[config.mk]
export PLATFORM = ihp-sg13g2
export DESIGN_NAME = control_botones
export DESIGN_NICKNAME = d
export VERILOG_FILES = /design/src/rtl/control_botones_pkg.sv /design/src/rtl/control_botones_antirrebote.sv /design/src/rtl/control_botones.sv
export SDC_FILE = /design/constraint.sdc
export NUM_CORES = 1
export LEC_CHECK = 0
export BUFFER_PORTS_ARGS = -buffer_cell sg13g2_buf_2
export CORE_MARGIN = 22
export CORE_UTILIZATION = 50
export CTS_CLUSTER_DIAMETER = 50
export DETAILED_ROUTE_END_ITERATION = 16
export PLACE_DENSITY = 0.69
export RECOVER_POWER = 25
export SLEW_MARGIN = 30
export SYNTH_ARGS = -nofsm -noshare
export SYNTH_HDL_FRONTEND = slang
export SYNTH_SLANG_ARGS = --single-unit
[constraint.sdc]
create_clock -name clk -period 2.14 [get_ports clk]
set_input_delay 0.428 -clock clk [delete_from_list [all_inputs] [get_ports clk]]
set_output_delay 0.428 -clock clk [all_outputs]
set_load 0.03 [all_outputs]
[src/rtl/control_botones_pkg.sv]
// Shared constants and types for the push-button front end of the grid game.
package control_botones_pkg;

  localparam int NUM_DIRS      = 4;
  localparam int DIR_ARRIBA    = 3;
  localparam int DIR_ABAJO     = 2;
  localparam int DIR_DERECHA   = 1;
  localparam int DIR_IZQUIERDA = 0;

  typedef logic [NUM_DIRS-1:0] dir_vec_t;

endpackage

[src/rtl/control_botones_antirrebote.sv]
// One button: two-flop synchroniser, debounce counter, stable level and a
// single-cycle press event raised on the edge the stable level rises.
module antirrebote #(
  parameter int DEBOUNCE_CYCLES = 500000
) (
  input  logic clk_i,
  input  logic rst_ni,
  input  logic btn_i,
  output logic estable_o,
  output logic pulsacion_o
);

  localparam int CW = $clog2(DEBOUNCE_CYCLES);
  localparam logic [CW-1:0] CNT_MAX = CW'(DEBOUNCE_CYCLES - 1);

  logic          sync1_q, sync2_q;
  logic          estable_q, estable_d;
  logic [CW-1:0] cnt_q, cnt_d;

  always_comb begin
    estable_d = estable_q;
    cnt_d     = '0;
    if (sync2_q != estable_q) begin
      if (cnt_q == CNT_MAX) begin
        estable_d = sync2_q;
      end else begin
        cnt_d = cnt_q + 1'b1;
      end
    end
  end

  always_ff @(posedge clk_i or negedge rst_ni) begin
    if (!rst_ni) begin
      sync1_q   <= 1'b0;
      sync2_q   <= 1'b0;
      estable_q <= 1'b0;
      cnt_q     <= '0;
    end else begin
      sync1_q   <= btn_i;
      sync2_q   <= sync1_q;
      estable_q <= estable_d;
      cnt_q     <= cnt_d;
    end
  end

  // The press event is combinational so the top can latch it on the same edge.
  assign pulsacion_o = estable_d & ~estable_q;
  assign estable_o   = estable_q;

endmodule

[src/rtl/control_botones.sv]
// Four debounced buttons feeding a priority arbiter of one-cycle move pulses.
// Optional auto-repeat while held: define CONTROL_BOTONES_AUTO_REPEAT_EN.
module control_botones
  import control_botones_pkg::*;
#(
  parameter int DEBOUNCE_CYCLES = 500000,
  parameter int REPEAT_DELAY    = 25000000,
  parameter int REPEAT_RATE     = 10000000
) (
  input  logic                clk,
  input  logic                reset,
  input  logic                habilitar,
  input  logic [NUM_DIRS-1:0] btn,
  output logic                arriba,
  output logic                abajo,
  output logic                derecha,
  output logic                izquierda,
  output logic [NUM_DIRS-1:0] btn_estable
);

  if (DEBOUNCE_CYCLES < 2 || REPEAT_DELAY < 1 || REPEAT_RATE < 1) begin : g_param_check
    $error("control_botones: DEBOUNCE_CYCLES must be >= 2 and REPEAT_* >= 1");
  end

  dir_vec_t estable, pulsacion, repetir;
  dir_vec_t pend_q, pend_d;
  dir_vec_t salida_q, salida_d;

  for (genvar i = 0; i < NUM_DIRS; i++) begin : g_boton
    antirrebote #(
      .DEBOUNCE_CYCLES(DEBOUNCE_CYCLES)
    ) u_antirrebote (
      .clk_i      (clk),
      .rst_ni     (reset),
      .btn_i      (btn[i]),
      .estable_o  (estable[i]),
      .pulsacion_o(pulsacion[i])
    );
  end

`ifdef CONTROL_BOTONES_AUTO_REPEAT_EN
  localparam int RPT_MAX = (REPEAT_DELAY > REPEAT_RATE) ? REPEAT_DELAY : REPEAT_RATE;
  localparam int RW      = $clog2(RPT_MAX + 1);
  localparam logic [RW-1:0] RPT_DELAY_MAX = RW'(REPEAT_DELAY - 1);
  localparam logic [RW-1:0] RPT_RATE_MAX  = RW'(REPEAT_RATE - 1);

  logic [RW-1:0] rpt_cnt_q [NUM_DIRS];
  logic [RW-1:0] rpt_cnt_d [NUM_DIRS];
  dir_vec_t      rpt_first_q, rpt_first_d;

  // First interval after a press is REPEAT_DELAY, later ones REPEAT_RATE.
  always_comb begin
    for (int i = 0; i < NUM_DIRS; i++) begin
      rpt_cnt_d[i]   = '0;
      rpt_first_d[i] = rpt_first_q[i];
      repetir[i]     = 1'b0;
      if (pulsacion[i]) begin
        rpt_first_d[i] = 1'b1;
      end else if (estable[i]) begin
        if (rpt_cnt_q[i] == (rpt_first_q[i] ? RPT_DELAY_MAX : RPT_RATE_MAX)) begin
          repetir[i]     = 1'b1;
          rpt_first_d[i] = 1'b0;
        end else begin
          rpt_cnt_d[i] = rpt_cnt_q[i] + 1'b1;
        end
      end
    end
  end

  always_ff @(posedge clk or negedge reset) begin
    if (!reset) begin
      for (int i = 0; i < NUM_DIRS; i++) rpt_cnt_q[i] <= '0;
      rpt_first_q <= '0;
    end else begin
      for (int i = 0; i < NUM_DIRS; i++) rpt_cnt_q[i] <= rpt_cnt_d[i];
      rpt_first_q <= rpt_first_d;
    end
  end
`else
  assign repetir = '0;
`endif

  // New requests are OR-ed in after the grant is cleared, so a set beats a clear.
  always_comb begin
    salida_d = '0;
    pend_d   = '0;
    if (habilitar) begin
      for (int i = NUM_DIRS - 1; i >= 0; i--) begin
        if (pend_q[i] && (salida_d == '0)) salida_d[i] = 1'b1;
      end
      pend_d = (pend_q & ~salida_d) | pulsacion | repetir;
    end
  end

  always_ff @(posedge clk or negedge reset) begin
    if (!reset) begin
      pend_q   <= '0;
      salida_q <= '0;
    end else begin
      pend_q   <= pend_d;
      salida_q <= salida_d;
    end
  end

  assign arriba      = salida_q[DIR_ARRIBA];
  assign abajo       = salida_q[DIR_ABAJO];
  assign derecha     = salida_q[DIR_DERECHA];
  assign izquierda   = salida_q[DIR_IZQUIERDA];
  assign btn_estable = estable;

endmodule

==> results of run 1 <==
-- cells by family after synthesis --
group           after synthesis  share of synthesized area, %
simple gates                215                          23.8
flops                        96                          54.8
buf+inv                      66                          6.51
xor+xnor                     61                          10.3
compound gates               30                          3.36
mux                           6                          1.27
-- where the power goes --
| group | switching, mW | internal [mW] |
|---|---|---|
| Combinational | 0.0451 | 0.0206 |
| Clock | 0.411 | 0.563 |
| Sequential | 0.0164 | 2.45 |
-- final timing paths --
path                                                    from                            endpoint
setup / recovery           g_boton[0].u_antirrebote.cnt_q[0]  g_boton[0].u_antirrebote.cnt_q[16]
hold / removal                                        btn[1]    g_boton[1].u_antirrebote.sync1_q
setup reg to reg           g_boton[0].u_antirrebote.cnt_q[0]  g_boton[0].u_antirrebote.cnt_q[16]
hold reg to reg             g_boton[0].u_antirrebote.sync1_q    g_boton[0].u_antirrebote.sync2_q
max in group asynchronous                              reset  g_boton[1].u_antirrebote.cnt_q[11]
min in group asynchronous                              reset   g_boton[3].u_antirrebote.cnt_q[4]
-- critical path, delay by kind of cell (launching register included) --
family,cells,cell delay [ns]
AO/OA/AOI/OAI,1,0.07
buffers and inverters,1,0.21
flip-flops,1,0.23
AND/OR/NAND/NOR,3,0.74
-- flip-flops by register name (all words and copies together) (netlist names) --
name                             cells
g_boton.u_antirrebote.cnt_q         76
salida_q                             4
pend_q                               4
g_boton.u_antirrebote.sync1_q        4
g_boton.u_antirrebote.sync2_q        4
g_boton.u_antirrebote.estable_o      4
-- synthesized netlist by cell type --
master	n	area, um^2
and4_1	4	58.1
nor3_1	21	191
dfrbpq_1	96	4700
mux2_1	6	109
nand4_1	23	250
or3_1	11	140
or2_1	4	36.3
buf_4	3	43.5
nand3b_1	5	63.5
a21oi_1	11	99.8
inv_1	29	158
nor4_1	21	229
nor3_2	1	16.3
nand3_1	21	191
nand2_1	15	109
xnor2_1	47	682
and2_1	4	36.3
buf_1	21	152
buf_2	7	63.5
nor2b_1	1	9.07
nor2_1	65	472
a221oi_1	3	43.5
nor4_2	2	43.5
xor2_1	14	203
nand2_2	1	10.9
buf_8	6	142
and3_1	5	63.5
o21ai_1	16	145
nand2b_1	6	54.4
or4_1	5	72.6
-- metrics by stage --
step                setup slack (ns)  power [mW]  utilization (%)  hold WS, ns
finish                         0.752        3.50             53.2        0.184
global route                   0.641        3.60             53.2        0.146
CTS                            0.752        3.54             53.2        0.169
detailed placement             0.760        2.56             50.9        0.187
global placement               0.822        2.55             50.9        0.184
floorplan                      0.990        2.52                -        0.184
-- layout make-up --
cell class | instances | area (um^2)
clock buffers | 17 | 392
fillers | 880 | 7860
inverters | 29 | 158
multi-input cells | 312 | 3330
flip-flops and latches | 96 | 4700
repair buffers | 44 | 341
-- metal layers --
metal	track usage (%)	wire, um	part of all wire (%)	vias to the layer above
Metal1	-	-	-	1738
Metal2	13.9	6410	55	1488
Metal3	8.43	5060	43	56
Metal4	0.104	236	2.0	0
Metal5	0	0	0	-
==> out/results.txt, run 1 <==
Final min period: 1.39 ns
WL per Instance: 23.5 um
CTS Sinks: 96
Clock Skew: 0.00401 ns
Clock network latency to the later pin of the worst-skew pair: 0.33 ns
RSZ-0062 raised after global routing: false
Most frequent cells in the layout: dfrbpq_1, nor2_1, xnor2_1, buf_1, inv_1
Distinct cells, synth: 30
Ant diodes: 0
Crit share post-route: 64.8%
Startpoint Class: flip-flop
Crit path DAT: 1.59 ns
TritonRoute pass-1 iters: 4
Most common cell after layout, fill and taps aside: dfrbpq_1
Status: finished, violations left
Post-Place Cells: 481
Die area: 30600 um^2
CTS max path bufs: 2
Reg2reg path depth: 5
Area growth from synthesis to layout: 3.87%
Pwr Density: 393 nW/um^2
Die X: 175 um
Max-cap viol count: 0
Yosys reg bits: 96
Drc violations: 0
Vias: 3282
Initial Util: 51.2%
Slowest cell on the critical path: nand4_1
Share of layout cells above drive strength 1: 6.63%
DR vias/cell: 6.59
First DRT Iteration DRCs: 237
Syn_nets: 481
VDD IR-drop max: 2.71 mV
# IOs: 15
Max incr delay on CP: 0.32 ns
Final Routed Wirelength: 11700 um
Vias in the first global route: 3341
CTS root buf: buf_4
GRT Total Usage: 5.45%
Max_slew headroom: 86.1%
Hold Crit Class: primary input to flip-flop
Site Rows: 34
Max-fanout violation count: 1
Kind of critical path: flip-flop to flip-flop
Hpwl dp: 8560 um
Largest net degree at the start of global routing: 17
Kind of end point of the critical path: flip-flop
Post_cts resized: 0
Total of warnings raised by yosys: 1
Post-synthesis sequential area ratio: 54.8%
Post-synthesis average cell area: 18.1 um^2
Req. time, crit path: 2.34 ns
IO buf count: 14
CTS clk-pin slew, worst paths: 0.03 ns
Slew @ Worst Pin: 0.348 ns
Global route total overflow: 0
Die Ht: 175 um
Hold buffers post-CTS: 0
Final Non-Filler Cells: 498
TNS Setup: 0 ns
Design area: 8920 um^2
Fin. max-slew vios: 0
CTS tree: done
First-pass GRT wire length: 19800 um
Initial antenna violation count: 0
Worst path cell trace: and4_1 > nand4_1 > buf_1 > or3_1 > a21oi_1
Dpl cell area: 8530 um^2
LEAKAGE: 536 nW
Gate Count Post-Synth: 474
Final GP Congestion: 0.488
Hold Path Cell Cnt: 1
R2r setup slk: 0.75 ns
Hold Fails Final Rpt: 0
Post-CTS Setup Inserts: 0
# H-tree levels: 4
Max Clk Rate: 721 MHz
Violated checks: fanout limit
Well Taps: 0
# nets final: 507
# setup viols final: 0
Post-DRT Antenna Nets: 0
Num CTS Buffers: 17
Core area: 16800 um^2
Critical-path maximum fanout: 8
Synthesized cell area: 8590 um^2
Note: power is estimated with default switching activity, not from simulation.
==> run 2: changes to the inputs <==
- clock period: 2.14 -> 1.3 ns (I/O delays scaled with it)
==> run 2 against run 1 <==
The run still ends with fanout limit unresolved. Cell count increased by 4.6%. Non-clock buffer count rose by 23. Sequential power increased by 65%. Clock skew decreased by 0.00081 ns. Critical path depth is the same.
==> out/results.txt, run 2 (synthesis gave the netlist of run 1 again) <==
Initial antenna violation count: 0 (unchanged)
WHS Endpoint: pend_q[1] (was g_boton[1].u_antirrebote.sync1_q)
WL per Instance: 22.0 um (was 23.5 um)
Critical-path maximum fanout: 7 (was 8)
Metal4 WL: 136 um (was 236 um)
Comb power frac: 2.2% (was 1.9%)
Switching Fraction: 13.5% (about the same)
Crit share post-route: 89.8% (was 64.8%)
Site Rows: 34 (unchanged)
Max-fanout violation count: 1 (unchanged)
Max-cap viol count: 0 (unchanged)
Die X: 175 um (unchanged)
Die Ht: 175 um (unchanged)
Sw Pwr: 0.783 mW (was 0.473 mW)
Metal3 WL: 5030 um (was 5060 um)
Slew @ Worst Pin: 0.248 ns (was 0.348 ns)
Die area: 30600 um^2 (unchanged)
Max FFs per register: 76 (unchanged)
Crit Reg-Reg Endpoint: g_boton[3].u_antirrebote.cnt_q[16] (was g_boton[0].u_antirrebote.cnt_q[16])
Hold Path Cell Cnt: 3 (was 1)
CTS root buf: buf_4 (unchanged)
Violated checks: fanout limit (unchanged)
Largest net degree at the start of global routing: 17 (unchanged)
Final Routed Wirelength: 11500 um (was 11700 um)
VDD IR-drop max: 5.78 mV (was 2.71 mV)
First-pass GRT wire length: 19600 um (was 19800 um)
DR vias/cell: 6.35 (was 6.59)
Max_slew headroom: 90.1% (was 86.1%)
LEAKAGE: 517 nW (was 536 nW)
Hpwl dp: 8580 um (was 8560 um)
Clock network latency to the later pin of the worst-skew pair: 0.33 ns (about the same)
First DRT Iteration DRCs: 153 (was 237)
Drc violations: 0 (unchanged)
Startpoint Class: flip-flop (unchanged)
Core area: 16800 um^2 (unchanged)
Kind of end point of the critical path: flip-flop (unchanged)
Int Pwr: 5.00 mW (was 3.03 mW)
# nets final: 530 (was 507)
Final GP Congestion: 0.483 (was 0.488)
Post-DRT Antenna Nets: 0 (unchanged)
Kind of critical path: flip-flop to flip-flop (unchanged)
IO buf count: 14 (unchanged)
Final core utilization: 54.4% (was 53.2%)
Vias: 3310 (was 3282)
Final worst slack: 0.133 ns (was 0.752 ns)
Pre-CTS WS: 0.0969 ns (was 0.760 ns)
Final min period: 1.17 ns (was 1.39 ns)
Reg2reg path depth: 5 (unchanged)
Power, Total: 5.78 mW (was 3.50 mW)
R2r setup slk: 0.13 ns (was 0.75 ns)
Initial Util: 51.2% (unchanged)
# H-tree levels: 4 (unchanged)
# IOs: 15 (unchanged)
Top reg by flops: g_boton.u_antirrebote.cnt_q (unchanged)
CTS tree: done (unchanged)
Num CTS Buffers: 17 (unchanged)
Crit path DAT: 1.36 ns (was 1.59 ns)
Ant diodes: 0 (unchanged)
GRT Total Usage: 5.44% (was 5.45%)
Post_cts resized: 0 (unchanged)
Clock Skew: 0.00320 ns (was 0.00401 ns)
Metal2 Wirelength: 6310 um (was 6410 um)
CTS max path bufs: 2 (unchanged)
Share of layout cells above drive strength 1: 7.10% (was 6.63%)
TritonRoute pass-1 iters: 4 (unchanged)
CTS Sinks: 96 (unchanged)
Fin. max-slew vios: 0 (unchanged)
Max Clk Rate: 857 MHz (was 721 MHz)
Pwr Density: 633 nW/um^2 (was 393 nW/um^2)
Area growth from synthesis to layout: 6.32% (was 3.87%)
Global route total overflow: 0 (unchanged)
Seq pwr share: 70.1% (was 70.3%)
R2R Path Start: g_boton[3].u_antirrebote.cnt_q[1] (was g_boton[0].u_antirrebote.cnt_q[0])
Hold Crit Class: primary input to flip-flop (unchanged)
Clock power frac: 27.8% (about the same)
Req. time, crit path: 1.49 ns (was 2.34 ns)
Status: finished, violations left (unchanged)
Hold Fails Final Rpt: 0 (unchanged)
Most frequent cells in the layout: dfrbpq_1, nor2_1, xnor2_1, buf_1, inv_1 (unchanged)
Vias in the first global route: 3379 (was 3341)
Well Taps: 0 (unchanged)
Worst Hold Launch: habilitar (was btn[1])
# setup viols final: 0 (unchanged)
CTS clk-pin slew, worst paths: 0.03 ns (about the same)
Most common cell after layout, fill and taps aside: dfrbpq_1 (unchanged)
==> run 2: cell type report <==
cell class | count | area, um^2
Fill cell | 910 | 7650
Clock buffer | 17 | 392
Timing Repair Buffer | 67 | 552
Sequential cell | 96 | 4700
Inverter | 29 | 158
Multi-Input combinational cell | 312 | 3330
==> run 2: what timing repair did <==
action | CTS | global route
setup endpoints to repair | 0 | 4
setup buffers | 0 | 1
hold buffers | 3 | 1
hold endpoints to repair | 3 | 1
==> run 2: worst max-delay path by stage <==
stage                                 startpoint                                  to  slack, ns  depth (start not counted)
2_1_floorplan  g_boton[2].u_antirrebote.cnt_q[0]  g_boton[2].u_antirrebote.cnt_q[17]       0.15                          6
3_3_place_gp   g_boton[3].u_antirrebote.cnt_q[0]  g_boton[3].u_antirrebote.cnt_q[13]       0.14                          6
3_5_place_dp   g_boton[3].u_antirrebote.cnt_q[0]  g_boton[3].u_antirrebote.cnt_q[13]        0.1                          6
4_1_cts        g_boton[3].u_antirrebote.cnt_q[0]  g_boton[3].u_antirrebote.cnt_q[13]       0.09                          6
5_1_grt        g_boton[3].u_antirrebote.cnt_q[0]  g_boton[3].u_antirrebote.cnt_q[13]     -0.002                          6
6_report       g_boton[3].u_antirrebote.cnt_q[1]  g_boton[3].u_antirrebote.cnt_q[16]       0.13                          5
==> run 2: layer usage <==
metal   vias up  share of wire, %  global-route usage [%]
Metal5        -                 0                       0
Metal4        0               1.2                       0
Metal3       29                44                    8.61
Metal2     1502                55                    13.8
Metal1     1779                 -                       -
==> run 2: worst max-delay path: stages, from the launching register on <==
cell      delay, ns
dfrbpq_1       0.21
nand4_1        0.16
buf_1          0.11
or4_1          0.25
or3_1          0.16
a221oi_1       0.13
==> run 2: power groups by stage <==
stage,clock (mW),sequential [mW],combinational (mW)
after global placement,0,4.09,0.120
after floorplan,0,4.09,0.0638
after global routing,1.76,4.05,0.141
final,1.61,4.05,0.125
after detailed placement,0,4.10,0.123
after CTS,1.66,4.05,0.130
==> run 2: stage by stage <==
step / setup TNS (ns) / hold WS (ns) / instances / cell area [um^2]
after CTS: 0 / 0.00136 / 519 / 9130
after global placement: 0 / 0.184 / 499 / 8690
after floorplan: 0 / 0.184 / 474 / 8590
after detailed placement: 0 / 0.189 / 499 / 8690
after global routing: -0.00166 / 0.120 / 521 / 9130
final: 0 / 0.142 / 521 / 9130
